**config.mk**
```make
export PLATFORM = asap7
export DESIGN_NAME = mf_clkgen
export DESIGN_NICKNAME = d
export VERILOG_FILES = /design/src/rtl/mf_clkgen_pkg.sv /design/src/rtl/mf_clkgen_nco.sv /design/src/rtl/mf_clkgen.sv
export SDC_FILE = /design/constraint.sdc
export NUM_CORES = 2
export LEC_CHECK = 0
export ABC_AREA = 1
export BUFFER_PORTS_ARGS = -buffer_cell BUFx2_ASAP7_75t_R
export CAP_MARGIN = 40
export CELL_PAD_IN_SITES_DETAIL_PLACEMENT = 1
export CELL_PAD_IN_SITES_GLOBAL_PLACEMENT = 1
export CORE_MARGIN = 0.5
export CORE_UTILIZATION = 51
export CORNER = WC
export DETAILED_ROUTE_END_ITERATION = 8
export GPL_TIMING_DRIVEN = 0
export MAX_ROUTING_LAYER = M5
export PLACE_DENSITY_LB_ADDON = 0.1
export SYNTH_ARGS = -nofsm -noshare
export SYNTH_HDL_FRONTEND = slang
export SYNTH_SLANG_ARGS = --single-unit
```
**constraint.sdc**
```tcl
# times in ps, capacitances in fF
create_clock -name refclk -period 625 [get_ports refclk]
set_input_delay 125 -clock refclk [delete_from_list [all_inputs] [get_ports refclk]]
set_output_delay 125 -clock refclk [all_outputs]
set_load 1 [all_outputs]
```
**src/rtl/mf_clkgen_pkg.sv**
```systemverilog
// mf_clkgen_pkg: shared definitions for the multi-channel fractional
// clock-enable generator.
//   CFG_INC / CFG_PHASE : cfg_sel encodings (increment / phase register)
//   CH_IDX_W            : width of the cfg_ch channel index
//   lock_state_e        : lock FSM states
package mf_clkgen_pkg;

  localparam logic CFG_INC   = 1'b0;
  localparam logic CFG_PHASE = 1'b1;

  localparam int CH_IDX_W = 4;

  typedef enum logic {
    UNLOCKED = 1'b0,
    LOCKED   = 1'b1
  } lock_state_e;

endpackage

```
**src/rtl/mf_clkgen_nco.sv**
```systemverilog
// mf_clkgen_nco: one phase-accumulator channel.
// Ports:
//   clk      in   reference clock
//   rst      in   synchronous active-high reset
//   realign  in   load acc from phase (bank-wide realign on a valid write)
//   inc_wr   in   write strobe for the increment register
//   phase_wr in   write strobe for the phase register
//   wr_data  in   ACC_W-bit value for either write
//   en_raw   out  registered carry of acc + inc (one-cycle pulse)
//   clk_raw  out  registered MSB of the new accumulator value
module mf_clkgen_nco #(
  parameter int ACC_W = 32
) (
  input  logic             clk,
  input  logic             rst,
  input  logic             realign,
  input  logic             inc_wr,
  input  logic             phase_wr,
  input  logic [ACC_W-1:0] wr_data,
  output logic             en_raw,
  output logic             clk_raw
);

  logic [ACC_W-1:0] inc_r;
  logic [ACC_W-1:0] phase_r;
  logic [ACC_W-1:0] acc_r;
  logic             en_raw_r;
  logic             clk_raw_r;
  logic [ACC_W:0]   sum_s;
  logic [ACC_W-1:0] phase_next_s;

  // Accumulator add with carry, and the phase value a realign must load
  // (the freshly written phase when this channel's phase is written now).
  always_comb begin
    sum_s = {1'b0, acc_r} + {1'b0, inc_r};
    if (phase_wr) begin
      phase_next_s = wr_data;
    end else begin
      phase_next_s = phase_r;
    end
  end

  // Channel registers: config, accumulator and raw outputs.
  always_ff @(posedge clk) begin
    if (rst) begin
      inc_r     <= '0;
      phase_r   <= '0;
      acc_r     <= '0;
      en_raw_r  <= 1'b0;
      clk_raw_r <= 1'b0;
    end else begin
      if (inc_wr) begin
        inc_r <= wr_data;
      end
      if (phase_wr) begin
        phase_r <= wr_data;
      end
      if (realign) begin
        // The lock drops on this same edge, so the raw outputs are gated
        // off afterwards; no carry is reported for the realign edge.
        acc_r     <= phase_next_s;
        en_raw_r  <= 1'b0;
        clk_raw_r <= phase_next_s[ACC_W-1];
      end else begin
        acc_r     <= sum_s[ACC_W-1:0];
        en_raw_r  <= sum_s[ACC_W];
        clk_raw_r <= sum_s[ACC_W-1];
      end
    end
  end

  assign en_raw  = en_raw_r;
  assign clk_raw = clk_raw_r;

endmodule

```
**src/rtl/mf_clkgen.sv**
```systemverilog
// mf_clkgen: NUM_CLOCKS-channel fractional clock-enable generator.
// Ports:
//   refclk    in   single clock for all logic
//   rst       in   synchronous active-high reset
//   cfg_wr    in   config write strobe
//   cfg_sel   in   CFG_INC / CFG_PHASE register select
//   cfg_ch    in   target channel (writes to cfg_ch >= NUM_CLOCKS ignored)
//   cfg_data  in   value written
//   outclk_en out  per-channel one-cycle enable pulse, gated by locked
//   outclk    out  per-channel square wave (acc MSB), gated by locked
//   locked    out  high LOCK_CYCLES edges after reset release / last write
module mf_clkgen
  import mf_clkgen_pkg::*;
#(
  parameter int NUM_CLOCKS  = 7,
  parameter int ACC_W       = 32,
  parameter int LOCK_CYCLES = 1024
) (
  input  logic                  refclk,
  input  logic                  rst,
  input  logic                  cfg_wr,
  input  logic                  cfg_sel,
  input  logic [CH_IDX_W-1:0]   cfg_ch,
  input  logic [ACC_W-1:0]      cfg_data,
  output logic [NUM_CLOCKS-1:0] outclk_en,
  output logic [NUM_CLOCKS-1:0] outclk,
  output logic                  locked
);

  localparam int CNT_W = $clog2(LOCK_CYCLES);
  localparam logic [CNT_W-1:0] CNT_LAST = CNT_W'(LOCK_CYCLES - 1);

  logic                  wr_valid_s;
  logic [NUM_CLOCKS-1:0] inc_wr_s;
  logic [NUM_CLOCKS-1:0] phase_wr_s;
  logic [NUM_CLOCKS-1:0] en_raw_s;
  logic [NUM_CLOCKS-1:0] clk_raw_s;
  lock_state_e           state_r;
  logic [CNT_W-1:0]      cnt_r;
  logic                  locked_r;

  // Write decode: out-of-range channels produce no strobe and no realign.
  always_comb begin
    wr_valid_s = cfg_wr && ({1'b0, cfg_ch} < (CH_IDX_W + 1)'(NUM_CLOCKS));
    inc_wr_s   = '0;
    phase_wr_s = '0;
    for (int j = 0; j < NUM_CLOCKS; j++) begin
      inc_wr_s[j]   = wr_valid_s && (cfg_sel == CFG_INC)   && (cfg_ch == CH_IDX_W'(j));
      phase_wr_s[j] = wr_valid_s && (cfg_sel == CFG_PHASE) && (cfg_ch == CH_IDX_W'(j));
    end
  end

  genvar g;
  generate
    for (g = 0; g < NUM_CLOCKS; g++) begin : g_ch
      mf_clkgen_nco #(
        .ACC_W (ACC_W)
      ) u_nco (
        .clk      (refclk),
        .rst      (rst),
        .realign  (wr_valid_s),
        .inc_wr   (inc_wr_s[g]),
        .phase_wr (phase_wr_s[g]),
        .wr_data  (cfg_data),
        .en_raw   (en_raw_s[g]),
        .clk_raw  (clk_raw_s[g])
      );
    end
  endgenerate

  // Lock FSM: count settle cycles after reset or any valid write.
  always_ff @(posedge refclk) begin
    if (rst) begin
      state_r  <= UNLOCKED;
      cnt_r    <= '0;
      locked_r <= 1'b0;
    end else if (wr_valid_s) begin
      state_r  <= UNLOCKED;
      cnt_r    <= '0;
      locked_r <= 1'b0;
    end else begin
      case (state_r)
        UNLOCKED: begin
          if (cnt_r == CNT_LAST) begin
            state_r  <= LOCKED;
            locked_r <= 1'b1;
          end else begin
            cnt_r    <= cnt_r + CNT_W'(1);
            locked_r <= 1'b0;
          end
        end
        LOCKED: begin
          locked_r <= 1'b1;
        end
        default: begin
          state_r  <= UNLOCKED;
          cnt_r    <= '0;
          locked_r <= 1'b0;
        end
      endcase
    end
  end

  // Gating combines registers only, so the carry of edge t is visible
  // right after edge t and nothing reaches the outputs from the inputs.
  assign outclk_en = en_raw_s  & {NUM_CLOCKS{locked_r}};
  assign outclk    = clk_raw_s & {NUM_CLOCKS{locked_r}};
  assign locked    = locked_r;

endmodule

```
**asap7_excerpts/config.mk**
```make
# From asap7/config.mk (excerpt)
# A value set with ?= is a default, which the design's own settings replace.
export DONT_USE_CELLS          = *x1p*_ASAP7* *xp*_ASAP7*
export DONT_USE_CELLS          += SDF* ICG*
export PLACE_DENSITY ?= 0.60
export MIN_ROUTING_LAYER       ?= M2
export MIN_CLK_ROUTING_LAYER   ?= M4
export MAX_ROUTING_LAYER       ?= M7
```
**asap7_excerpts/tech.lef**
```lef
# From asap7/lef/asap7_tech_1x_201209.lef (excerpt)
LAYER M2
  TYPE ROUTING ;
  DIRECTION HORIZONTAL ;
  WIDTH 0.018 ;
  PITCH 0.045 0.036 ;
END M2
LAYER M3
  TYPE ROUTING ;
  DIRECTION VERTICAL ;
  PITCH 0.036 ;
  WIDTH 0.018 ;
END M3
LAYER M4
  TYPE ROUTING ;
  DIRECTION HORIZONTAL ;
  PITCH 0.048 ;
  WIDTH 0.024 ;
END M4
LAYER M5
  TYPE ROUTING ;
  DIRECTION VERTICAL ;
  PITCH 0.048 ;
  WIDTH 0.024 ;
END M5
LAYER M6
  TYPE ROUTING ;
  DIRECTION HORIZONTAL ;
  PITCH 0.064 ;
  WIDTH 0.032 ;
END M6
LAYER M7
  TYPE ROUTING ;
  DIRECTION VERTICAL ;
  PITCH 0.064 ;
  WIDTH 0.032 ;
  TYPE ROUTING ;
  DIRECTION VERTICAL ;
END M7
# From asap7/lef/asap7sc7p5t_28_R_1x_220121a.lef (excerpt)
SITE asap7sc7p5t
  CLASS CORE ;
  SIZE 0.054 BY 0.270 ;
END asap7sc7p5t
```
**asap7_excerpts/setRC.tcl**
```tcl
# From asap7/setRC.tcl (excerpt)
# kohm/um and fF/um, for estimates until the routed wires are extracted.
set_layer_rc -layer M2 -resistance 4.62311E-02 -capacitance 1.84542E-01
set_layer_rc -layer M3 -resistance 3.63251E-02 -capacitance 1.53955E-01
set_layer_rc -layer M4 -resistance 2.03083E-02 -capacitance 1.89434E-01
set_layer_rc -layer M5 -resistance 1.93005E-02 -capacitance 1.71593E-01
set_layer_rc -layer M6 -resistance 1.18619E-02 -capacitance 1.76146E-01
set_layer_rc -layer M7 -resistance 1.25311E-02 -capacitance 1.47030E-01
set_wire_rc -signal -resistance 3.23151E-02 -capacitance 1.73323E-01
set_wire_rc -clock -resistance 5.13971E-02 -capacitance 1.44549E-01
```
**asap7_excerpts/cells.lib**
```liberty
/* An excerpt, not the whole library; the values are those that the flow read. Cells: for some kinds
   of gate, the type with the most instances after synthesis. Some cells of the worst setup path
   after layout are included. Some of that path's arcs have their delay table, in full. Units and
   nominal conditions, the same in each file, are given once. Everything else is left out. */
/* asap7/lib/NLDM/asap7sc7p5t_AO_RVT_SS_nldm_211120.lib.gz */
library (asap7sc7p5t_AO_RVT_SS_nldm_211120) {
  delay_model : table_lookup;
  capacitive_load_unit (1,ff);
  leakage_power_unit : "1pW";
  time_unit : "1ps";
  voltage_unit : "1V";
  nom_temperature : 100;
  nom_voltage : 0.63;
  operating_conditions (PVT_0P63V_100C) {
    process : 1;
    temperature : 100;
    voltage : 0.63;
  }
  cell (AOI21x1_ASAP7_75t_R) {
    area : 0.11664;
    leakage_power () {
      value : 1808.77;
    }
    pin (Y) {
      direction : output;
      function : "(!A1 * !B) + (!A2 * !B)";
      max_capacitance : 23.04;
    }
    pin (A1) {
      direction : input;
      capacitance : 1.02945;
    }
    pin (A2) {
      direction : input;
      capacitance : 0.885352;
    }
    pin (B) {
      direction : input;
      capacitance : 1.06635;
    }
  }
}
/* asap7/lib/NLDM/asap7sc7p5t_INVBUF_RVT_SS_nldm_220122.lib.gz */
library (asap7sc7p5t_INVBUF_RVT_SS_nldm_211120) {
  lu_table_template (delay_template_7x7_x1) {
    variable_1 : input_net_transition;
    variable_2 : total_output_net_capacitance;
  }
  cell (BUFx2_ASAP7_75t_R) {
    area : 0.0729;
    pin (Y) {
      direction : output;
      function : "A";
      max_capacitance : 92.16;
      timing () {
        related_pin : "A";
        timing_sense : positive_unate;
        timing_type : combinational;
        cell_rise (delay_template_7x7_x1) {
          index_1 ("5, 10, 20, 40, 80, 160, 320");
          index_2 ("1.44, 2.88, 5.76, 11.52, 23.04, 46.08, 92.16");
          values ( \
            "24.4071, 29.7048, 39.3654, 58.0474, 95.0163, 168.819, 316.285", \
            "26.3042, 31.6256, 41.1868, 59.9505, 96.839, 170.67, 318.201", \
            "29.897, 35.1704, 44.8399, 63.53, 100.531, 174.337, 321.807", \
            "36.702, 41.9959, 51.6744, 70.2806, 107.291, 181.112, 328.579", \
            "46.8935, 52.3365, 62.1418, 80.8792, 117.768, 191.583, 339.081", \
            "60.9308, 66.7068, 76.5867, 95.437, 132.318, 205.994, 353.48", \
            "79.8397, 86.3696, 96.8407, 115.442, 152.355, 226.391, 373.977" \
          );
        }
      }
    }
    pin (A) {
      direction : input;
      capacitance : 0.5065;
    }
  }
  cell (INVx1_ASAP7_75t_R) {
    area : 0.04374;
    leakage_power () {
      value : 707.158;
    }
    pin (Y) {
      direction : output;
      function : "!A";
      max_capacitance : 46.08;
    }
    pin (A) {
      direction : input;
      capacitance : 0.578766;
    }
  }
}
/* asap7/lib/NLDM/asap7sc7p5t_SEQ_RVT_SS_nldm_220123.lib */
library (asap7sc7p5t_SEQ_RVT_SS_nldm_220123) {
  cell (DFFHQNx1_ASAP7_75t_R) {
    area : 0.2916;
    leakage_power () {
      value : 3148.24;
    }
    pin (QN) {
      direction : output;
      function : "IQN";
      max_capacitance : 46.08;
    }
    pin (CLK) {
      direction : input;
      capacitance : 0.446638;
    }
    pin (D) {
      direction : input;
      capacitance : 0.524726;
    }
    ff (IQN,IQNN) {
      clocked_on : "CLK";
      next_state : "!D";
    }
  }
}
/* asap7/lib/NLDM/asap7sc7p5t_SIMPLE_RVT_SS_nldm_211120.lib.gz */
library (asap7sc7p5t_SIMPLE_RVT_SS_nldm_211120) {
  lu_table_template (delay_template_7x7_x1) {
    variable_1 : input_net_transition;
    variable_2 : total_output_net_capacitance;
  }
  cell (NAND2x1_ASAP7_75t_R) {
    area : 0.08748;
    leakage_power () {
      value : 1019.9;
    }
    pin (Y) {
      direction : output;
      function : "(!A) + (!B)";
      max_capacitance : 46.08;
    }
    pin (A) {
      direction : input;
      capacitance : 0.924899;
    }
    pin (B) {
      direction : input;
      capacitance : 0.924444;
    }
  }
  cell (NOR2x1_ASAP7_75t_R) {
    area : 0.08748;
    leakage_power () {
      value : 1352.53;
    }
    pin (Y) {
      direction : output;
      function : "(!A * !B)";
      max_capacitance : 46.08;
      timing () {
        related_pin : "B";
        timing_sense : negative_unate;
        timing_type : combinational;
        cell_fall (delay_template_7x7_x1) {
          index_1 ("5, 10, 20, 40, 80, 160, 320");
          index_2 ("0.72, 1.44, 2.88, 5.76, 11.52, 23.04, 46.08");
          values ( \
            "10.1934, 13.9223, 20.9734, 34.9962, 62.8774, 118.555, 229.875", \
            "11.8605, 15.5936, 22.746, 36.7519, 64.6009, 120.45, 231.687", \
            "15.4593, 19.281, 26.4083, 40.5106, 68.3756, 124.102, 235.211", \
            "20.5977, 25.8017, 33.9297, 48.0459, 75.9674, 131.651, 242.712", \
            "27.8939, 35.2207, 46.3748, 63.4005, 91.3216, 146.939, 257.706", \
            "38.4387, 48.4326, 64.1508, 87.6635, 122.453, 178.686, 287.481", \
            "53.7454, 67.3051, 89.0294, 120.683, 169.392, 239.551, 352.34" \
          );
        }
      }
    }
    pin (A) {
      direction : input;
      capacitance : 0.940205;
    }
    pin (B) {
      direction : input;
      capacitance : 0.955654;
    }
  }
}
```
Word level (Yosys, flattened, before mapping)

Cells that the tools add are included.

Register bits: 698
Bits of input ports: 40
Logic and storage cells: 103

Add/subtract/negate cells: 8
Magnitude comparators: 1
Equality and inequality tests: 7
Multiplexer cells: 24
Bitwise logic cells: 5
Reductions and logical operators: 20

Operator list:

| kind                                                       | count |
|---|---|
| 2-to-1 mux 32 bit                                          | 14 |
| adder 32 x 32 -> 33 bit                                    | 7 |
| logical AND 1 bit                                          | 17 |
| AND 7 bit                                                  | 2 |
| equality test 4 x 3 -> 1 bit, second input constant        | 3 |
| adder 10 x 1 -> 10 bit, second input constant              | 1 |
| equality test 10 bit, second input constant                | 1 |
| 2-to-1 mux 1 bit                                           | 9 |
| equality test 4 x 2 -> 1 bit, second input constant        | 2 |
| equality test 4 x 1 -> 1 bit, second input constant        | 1 |
| logical NOT 4 bit                                          | 1 |
| less-than comparator 4 x 3 -> 1 bit, second input constant | 1 |
| inverter 1 bit                                             | 3 |
| case mux 1 bit (2 select lines)                            | 1 |
| AND reduction 2 bit                                        | 1 |
| OR reduction 2 bit                                         | 1 |

Longest topological paths before layout

Depth in word-level cells: 6
Gate-level depth with buffers: 11

By module

Synthesis repeated with hierarchy kept, for this count alone.

Cells, all modules: 6,213
Area total of the unflattened synthesis: 741.597 um^2

Modules (own cells, without submodules):

| module        | times used | cells an instance | area each (um^2) | seq. area each (um^2) |
|---|---|---|---|---|
| mf_clkgen_nco | 7          | 871               | 104.014          | 28.285 |
| mf_clkgen     | 1          | 116               | 13.501           | 3.208 |

Worst setup path before layout

Ideal clock, no wire load.

Kind: input -> register
Start: input port cfg_ch[2]
End: register g_ch[0].u_nco.inc_r[10]
Library setup time: 27.6 ps
Arrival: 515.0 ps
Data required time: 597.4 ps
Setup slack: 82.4 ps
Stages: 10
Path buffers: 2
Path through: INVx1 > OR3x1 > NAND3x2 > INVx3 > NAND2x2 > NOR2x2 > BUFx6f > NAND2x1 > OA211x2 > BUFx2

Word-level cells in the longest chain between the ends: 4

Ends and longest elaborated chain:

| what                                | line                | source |
|---|---|---|
| start, declared                     | mf_clkgen.sv:23     | `input logic [CH_IDX_W-1:0] cfg_ch,` |
| less-than comparator 4 x 3 -> 1 bit | mf_clkgen.sv:44     | `wr_valid_s = cfg_wr && ({1'b0, cfg_ch} < (CH_IDX_W + 1)'(NUM_CLOCKS));` |
| logical AND 1 bit                   | mf_clkgen.sv:44     |  |
| logical AND 1 bit                   | mf_clkgen.sv:48     | `inc_wr_s[j] = wr_valid_s && (cfg_sel == CFG_INC) && (cfg_ch == CH_IDX_W'(j));` |
| logical AND 1 bit (*)               | mf_clkgen.sv:48     |  |
| end signal, assigned                | mf_clkgen_nco.sv:53 | `inc_r <= wr_data;` |
| end, declared                       | mf_clkgen_nco.sv:24 | `logic [ACC_W-1:0] inc_r;` |

Every way passes the cells marked *; elsewhere a longest branch is shown, timed or not.
A chain may end at the register's enable or synchronous reset.

The excerpt's cells in the synthesized netlist

Cells by type:

| cell type        | count | area (um^2) |
|---|---|---|
| AOI21x1          | 1,129 | 131.687 |
| NAND2x1          | 1,014 | 88.705 |
| INVx1            | 839   | 36.698 |
| DFFHQNx1         | 690   | 201.204 |
| NOR2x1           | 657   | 57.474 |
| BUFx2            | 354   | 25.807 |
| other types (26) | 1,813 | 216.775 |
| all cells        | 6,496 | 758.350 |

Cell delays on the worst setup path of the routed design

With extracted wires. A load is pins plus wire; the timer also models wire resistance, so a delay can differ from the table's value at that load.

Kind: register -> output
Launch clock arrival: 148.6 ps

Arcs:

| cell type | pins    | edge in and out | input wire delay (ps) | input transition (ps) | load capacitance (fF) | arc delay (ps) | output arrival (ps) |
|---|---|---|---|---|---|---|---|
| DFFHQNx1  | CLK->QN | rise->rise      | 0.0                   | 22.4                  | 0.53                  | 73.2           | 221.8 |
| BUFx2     | A->Y    | rise->rise      | 0.0                   | 24.6                  | 10.10                 | 59.6           | 281.5 |
| BUFx3     | A->Y    | rise->rise      | 1.9                   | 81.1                  | 22.02                 | 84.0           | 367.4 |
| NOR2x1    | B->Y    | rise->fall      | 15.2                  | 127.6                 | 0.79                  | 35.0           | 417.5 |
| BUFx2     | A->Y    | fall->fall      | 0.0                   | 34.9                  | 1.12                  | 37.1           | 454.7 |

Arrival: 454.8 ps
Data required time: 500.0 ps
Setup slack: 45.2 ps

==> flow_summary.html <==
<table>
<tr><th>Metric</th><th>Value</th></tr>
<tr><th colspan="2">Outcome</th></tr>
<tr><td>Outcome</td><td>finished clean</td></tr>
<tr><th colspan="2">GRT</th></tr>
<tr><td>Global-route wire length before repair</td><td>29.8 mm</td></tr>
<tr><td>Pin count of the biggest net entering global routing</td><td>23</td></tr>
<tr><td>Total routing usage reported by global routing</td><td>0.203</td></tr>
<tr><td>Number of global-route vias before repair</td><td>roughly 49000</td></tr>
<tr><td>Leftover overflow at the end of global routing</td><td>0</td></tr>
<tr><th colspan="2">Placement</th></tr>
<tr><td>Setup WS pre-CTS</td><td>-69.2 ps</td></tr>
<tr><td>Post-detailed-placement half-perimeter wirelength</td><td>16.4 mm</td></tr>
<tr><td>Post-placement cell count</td><td>approximately 6900</td></tr>
<tr><td>Post-Place Cell Area</td><td>~770 um2</td></tr>
<tr><td>Final weighted congestion in routability-driven placement</td><td>0.668</td></tr>
<tr><td># port buffers</td><td>47</td></tr>
<tr><th colspan="2">Synth</th></tr>
<tr><td>YS warnings</td><td>1</td></tr>
<tr><td>Average size of a mapped cell</td><td>approximately 0.12 um2</td></tr>
<tr><td>Register bit count reported by yosys</td><td>between 600 and 700</td></tr>
<tr><td>Cells after synthesis</td><td>approximately 6500</td></tr>
<tr><td>Mapped Area</td><td>758 um2</td></tr>
<tr><td>Unique masters post-synth</td><td>32</td></tr>
<tr><td>Register area share after synthesis</td><td>0.265</td></tr>
<tr><td>Net count after synthesis</td><td>between 6000 and 7000</td></tr>
<tr><th colspan="2">STA</th></tr>
<tr><td>Slew of the pin with the lowest slew margin</td><td>253 ps</td></tr>
<tr><td>Normalized max-slew margin</td><td>0.208</td></tr>
<tr><td>Highest achievable clock rate</td><td>between 1500 and 2000 MHz</td></tr>
<tr><td>Pins Over Slew Limit</td><td>0</td></tr>
<tr><td>Final clock period utilization by the worst path</td><td>0.928</td></tr>
<tr><td>Final setup margin</td><td>approximately 45 ps</td></tr>
<tr><td>Final worst hold slack</td><td>about 57 ps</td></tr>
<tr><td>Hold Violations, Final</td><td>0</td></tr>
<tr><td>Clock tree skew after final layout</td><td>17.7 ps</td></tr>
<tr><td>Final critical path time including I/O delays and setup</td><td>slightly below 600 ps</td></tr>
<tr><td>Setup repair after global routing missed its margin</td><td>no</td></tr>
<tr><td>Number of endpoints failing setup at the final stage</td><td>0</td></tr>
<tr><td>Aggregate negative setup slack</td><td>0 ps</td></tr>
<tr><th colspan="2">Critical path</th></tr>
<tr><td>Crit path capture type</td><td>primary output</td></tr>
<tr><td>R2r worst-path depth</td><td>10</td></tr>
<tr><td>Arrival time at the worst endpoint</td><td>455 ps</td></tr>
<tr><td>CP most frequent cell</td><td>BUFx2_ASAP7_75t_R</td></tr>
<tr><td>Worst stage delay on the critical path</td><td>about 84 ps</td></tr>
<tr><td>Buf/Inv on CP</td><td>3</td></tr>
<tr><td>Critical path's slowest cell</td><td>BUFx3_ASAP7_75t_R</td></tr>
<tr><td>Worst setup path class</td><td>flip-flop to primary output</td></tr>
<tr><td>Crit-path cells</td><td>BUFx2 -&gt; BUFx3 -&gt; NOR2x1 -&gt; BUFx2</td></tr>
<tr><td>Launching element type of the critical path</td><td>flip-flop</td></tr>
<tr><td>Required arrival time at the worst endpoint</td><td>approximately 500 ps</td></tr>
<tr><td>Cell depth of the worst setup path</td><td>4</td></tr>
<tr><td>Cell family with most CP delay</td><td>buffers and inverters</td></tr>
<tr><td>Peak fanout along the critical path</td><td>10</td></tr>
<tr><th colspan="2">Power and ir drop</th></tr>
<tr><td>Share of power burned in registers</td><td>0.471</td></tr>
<tr><td>Leakage dissipation</td><td>approximately 10000 nW</td></tr>
<tr><td>Power share of the clock group</td><td>0.382</td></tr>
<tr><td>Power per standard cell area</td><td>roughly 3000 mW/mm2</td></tr>
<tr><td>P_sw</td><td>642 uW</td></tr>
<tr><td>Part of the total power dissipated in combinational logic</td><td>0.147</td></tr>
<tr><td>Total power consumption of the routed design</td><td>about 2.4 mW</td></tr>
<tr><td>Sw frac</td><td>0.273</td></tr>
<tr><td>VDD IR max</td><td>between 2000 and 2500 uV</td></tr>
<tr><td>Internal Power</td><td>about 1.7 mW</td></tr>
<tr><th colspan="2">Detailed routing</th></tr>
<tr><td>Via count normalized by instance count</td><td>around 7.6</td></tr>
<tr><td>Routed via count</td><td>53354</td></tr>
<tr><td>Length of routed M3 wiring</td><td>between 10 and 15 mm</td></tr>
<tr><td>Wire length on M4</td><td>1.36 mm</td></tr>
<tr><td>Routed wire length per instance</td><td>2.94 um</td></tr>
<tr><td>Post-route DRC</td><td>0</td></tr>
<tr><td>M2 Wirelength</td><td>between 8 and 9 mm</td></tr>
<tr><td>Detailed router's first-iteration violation count</td><td>just under 700</td></tr>
<tr><td>Final antenna-violating net count</td><td>0</td></tr>
<tr><td>Sum of routed wire length over all layers</td><td>~21 mm</td></tr>
<tr><td>Pre-Repair DR Iteration Count</td><td>4</td></tr>
<tr><th colspan="2">Finish</th></tr>
<tr><td>N_diodes</td><td>0</td></tr>
<tr><td>Final #Nets</td><td>6636</td></tr>
<tr><td>Final core utilization</td><td>0.537</td></tr>
<tr><td>Share of cells above drive strength 1</td><td>0.249</td></tr>
<tr><td>Number of fill cells in the layout</td><td>around 11000</td></tr>
<tr><td>Filler-free cell count of the finished design</td><td>6979</td></tr>
<tr><td>Cell area after layout</td><td>793 um2</td></tr>
<tr><td>Relative area change from synthesis to final layout</td><td>4.52%</td></tr>
<tr><th colspan="2">Floorplan</th></tr>
<tr><td>Count of pins on the block boundary</td><td>55</td></tr>
<tr><td>Die area</td><td>approximately 0.0016 mm2</td></tr>
<tr><td>Placeable Area</td><td>0.00148 mm2</td></tr>
<tr><td>Die width</td><td>39.6 um</td></tr>
<tr><td>Row cnt</td><td>~140</td></tr>
<tr><td>Starting Density</td><td>0.514</td></tr>
<tr><td>Die H</td><td>just under 40 um</td></tr>
<tr><th colspan="2">CTS</th></tr>
<tr><td>Clock Pin Slew Worst Setup and Hold Paths</td><td>between 20 and 25 ps</td></tr>
<tr><td>Cell at the root of the clock tree</td><td>BUFx8_ASAP7_75t_R</td></tr>
<tr><td>Maximum clock path buffer count</td><td>3</td></tr>
<tr><td>Number of buffers added for setup after CTS</td><td>0</td></tr>
<tr><td>Maximum level of the CTS H-tree</td><td>2</td></tr>
<tr><td>Clk sink count</td><td>between 600 and 700</td></tr>
<tr><td>TritonCTS buffer count</td><td>44</td></tr>
<tr><td>Clock tree from TritonCTS</td><td>built</td></tr>
<tr><td>Clock insertion delay at the later pin of the skew report</td><td>around 150 ps</td></tr>
<tr><th colspan="2">Hold path</th></tr>
<tr><td>Worst hold path cell count</td><td>3</td></tr>
<tr><td>Hold Path Class</td><td>input pin to flip-flop</td></tr>
<tr><th colspan="2">Flow run</th></tr>
<tr><td>Maximum capacitance violations</td><td>0</td></tr>
</table>
==> per-layer routing <==
layer  share of wire  GRT usage  up-vias
M1                 -          -    20691
M2              0.41      0.372    30653
M3              0.51      0.335     1837
M4             0.066     0.0266      173
M5             0.016     0.0185        0
M6                 0          -        0
M7                 0          -        -
==> area by class of cell <==
| class | count | area (um2) | area share |
|---|---|---|---|
| Buffer | 465 | 36.8 | 0.0465 |
| Inverter | 841 | 36.8 | 0.0465 |
| Clock buffer | 69 | 18.5 | 0.0234 |
| Multi-Input combinational cell | 4500 | 484 | 0.610 |
| Sequential cell | 690 | 201 | 0.254 |
| Tap cell | 356 | 10.4 | 0.0131 |
| Clock inverter | 11 | 1.91 | 0.00241 |
| Timing Repair Buffer | 47 | 3.43 | 0.00432 |
==> final timing paths <==
check	startpoint	to	slack, ps
hold / removal	cfg_data[3]	g_ch[1].u_nco.phase_r[3]	57
setup reg to reg	g_ch[4].u_nco.inc_r[1]	g_ch[4].u_nco.acc_r[24]	72
hold reg to reg	cnt_r[8]	cnt_r[8]	79
setup / recovery	state_r	outclk_en[1]	45
==> worst register-to-register path, stage delays in order, from the launching register on <==
cell and delay (ps):
DFFHQNx1_ASAP7_75t_R 103, INVx1_ASAP7_75t_R 47, FAx1_ASAP7_75t_R 91, AOI21x1_ASAP7_75t_R 39, OAI21x1_ASAP7_75t_R 60, OAI21x1_ASAP7_75t_R 46
NAND2x1_ASAP7_75t_R 42, INVx1_ASAP7_75t_R 24, OAI21x1_ASAP7_75t_R 26, AOI21x1_ASAP7_75t_R 20, AOI21x1_ASAP7_75t_R 23
==> placed cells by master, fill, tap and decap left out, types with 9 or more instances in the layout <==
cell and instances:
AOI21x1_ASAP7_75t_R 1129, NAND2x1_ASAP7_75t_R 1014, INVx1_ASAP7_75t_R 839, DFFHQNx1_ASAP7_75t_R 690
NOR2x1_ASAP7_75t_R 657, BUFx2_ASAP7_75t_R 406, OAI21x1_ASAP7_75t_R 388, AND2x2_ASAP7_75t_R 292
OA211x2_ASAP7_75t_R 230, XOR2x2_ASAP7_75t_R 214, XNOR2x2_ASAP7_75t_R 209, AO21x1_ASAP7_75t_R 145
BUFx3_ASAP7_75t_R 86, NAND3x1_ASAP7_75t_R 57, OA21x2_ASAP7_75t_R 48, OR2x2_ASAP7_75t_R 40
BUFx16f_ASAP7_75t_R 40, BUFx6f_ASAP7_75t_R 21, OR3x1_ASAP7_75t_R 19, AOI22x1_ASAP7_75t_R 11
NOR2x2_ASAP7_75t_R 9, AND3x1_ASAP7_75t_R 9
==> cells by family (layout without fill, tap and decap cells) <==
family          Yosys count  count (layout)  synth area share
compound gates         1955            1955             0.295
buf+inv                1306            1433            0.0971
simple gates           2108            2108             0.250
xor+xnor                423             423            0.0895
flops                   690             690             0.265
fa+ha+maj                14              14           0.00310
==> power groups by stage <==
stage               logic (mW)  clock network (mW)  registers (mW)
finish                   0.346               0.899            1.11
global route             0.358               0.940            1.11
floorplan                0.280                   0            1.14
detailed placement       0.343                   0            1.14
global placement         0.340                   0            1.14
CTS                      0.344               0.906            1.11
==> sequential cells by signal, indices dropped and copies added, names as in the netlist <==
register,count
g_ch.u_nco.inc_r,224
g_ch.u_nco.phase_r,224
g_ch.u_nco.acc_r,218
cnt_r,10
g_ch.u_nco.en_raw,7
g_ch.u_nco.clk_raw,6
state_r,1
==> cell usage after synthesis, drive strengths merged <==
| library cell | count | area [um2] |
|---|---|---|
| BUF | 465 | 36.8 |
| OR3 | 19 | 1.66 |
| OR4 | 3 | 0.306 |
| XNOR2 | 209 | 33.5 |
| INV | 841 | 36.8 |
| NOR2 | 666 | 58.8 |
| AO21 | 145 | 12.7 |
| OA211 | 230 | 26.8 |
| OAI22 | 4 | 0.583 |
| AOI21 | 1129 | 132 |
| AND2 | 292 | 25.5 |
| NOR3 | 4 | 0.642 |
| OA21 | 48 | 4.90 |
| XOR2 | 214 | 34.3 |
| AND3 | 9 | 0.787 |
| OAI21 | 388 | 45.3 |
| AND5 | 1 | 0.117 |
| OR2 | 40 | 3.50 |
| DFFHQN | 690 | 201 |
| FA | 7 | 1.43 |
| AOI22 | 11 | 1.60 |
| NAND2 | 1016 | 89.0 |
| MAJ | 7 | 0.919 |
| NAND3 | 58 | 9.43 |
==> repair_timing <==
action | 4_1_cts | 5_1_grt
resized for setup | 1 | 0
hold buffers | 0 | 0
setup endpoints to repair | 1 | 0
Power figures use the tool's default switching activity.
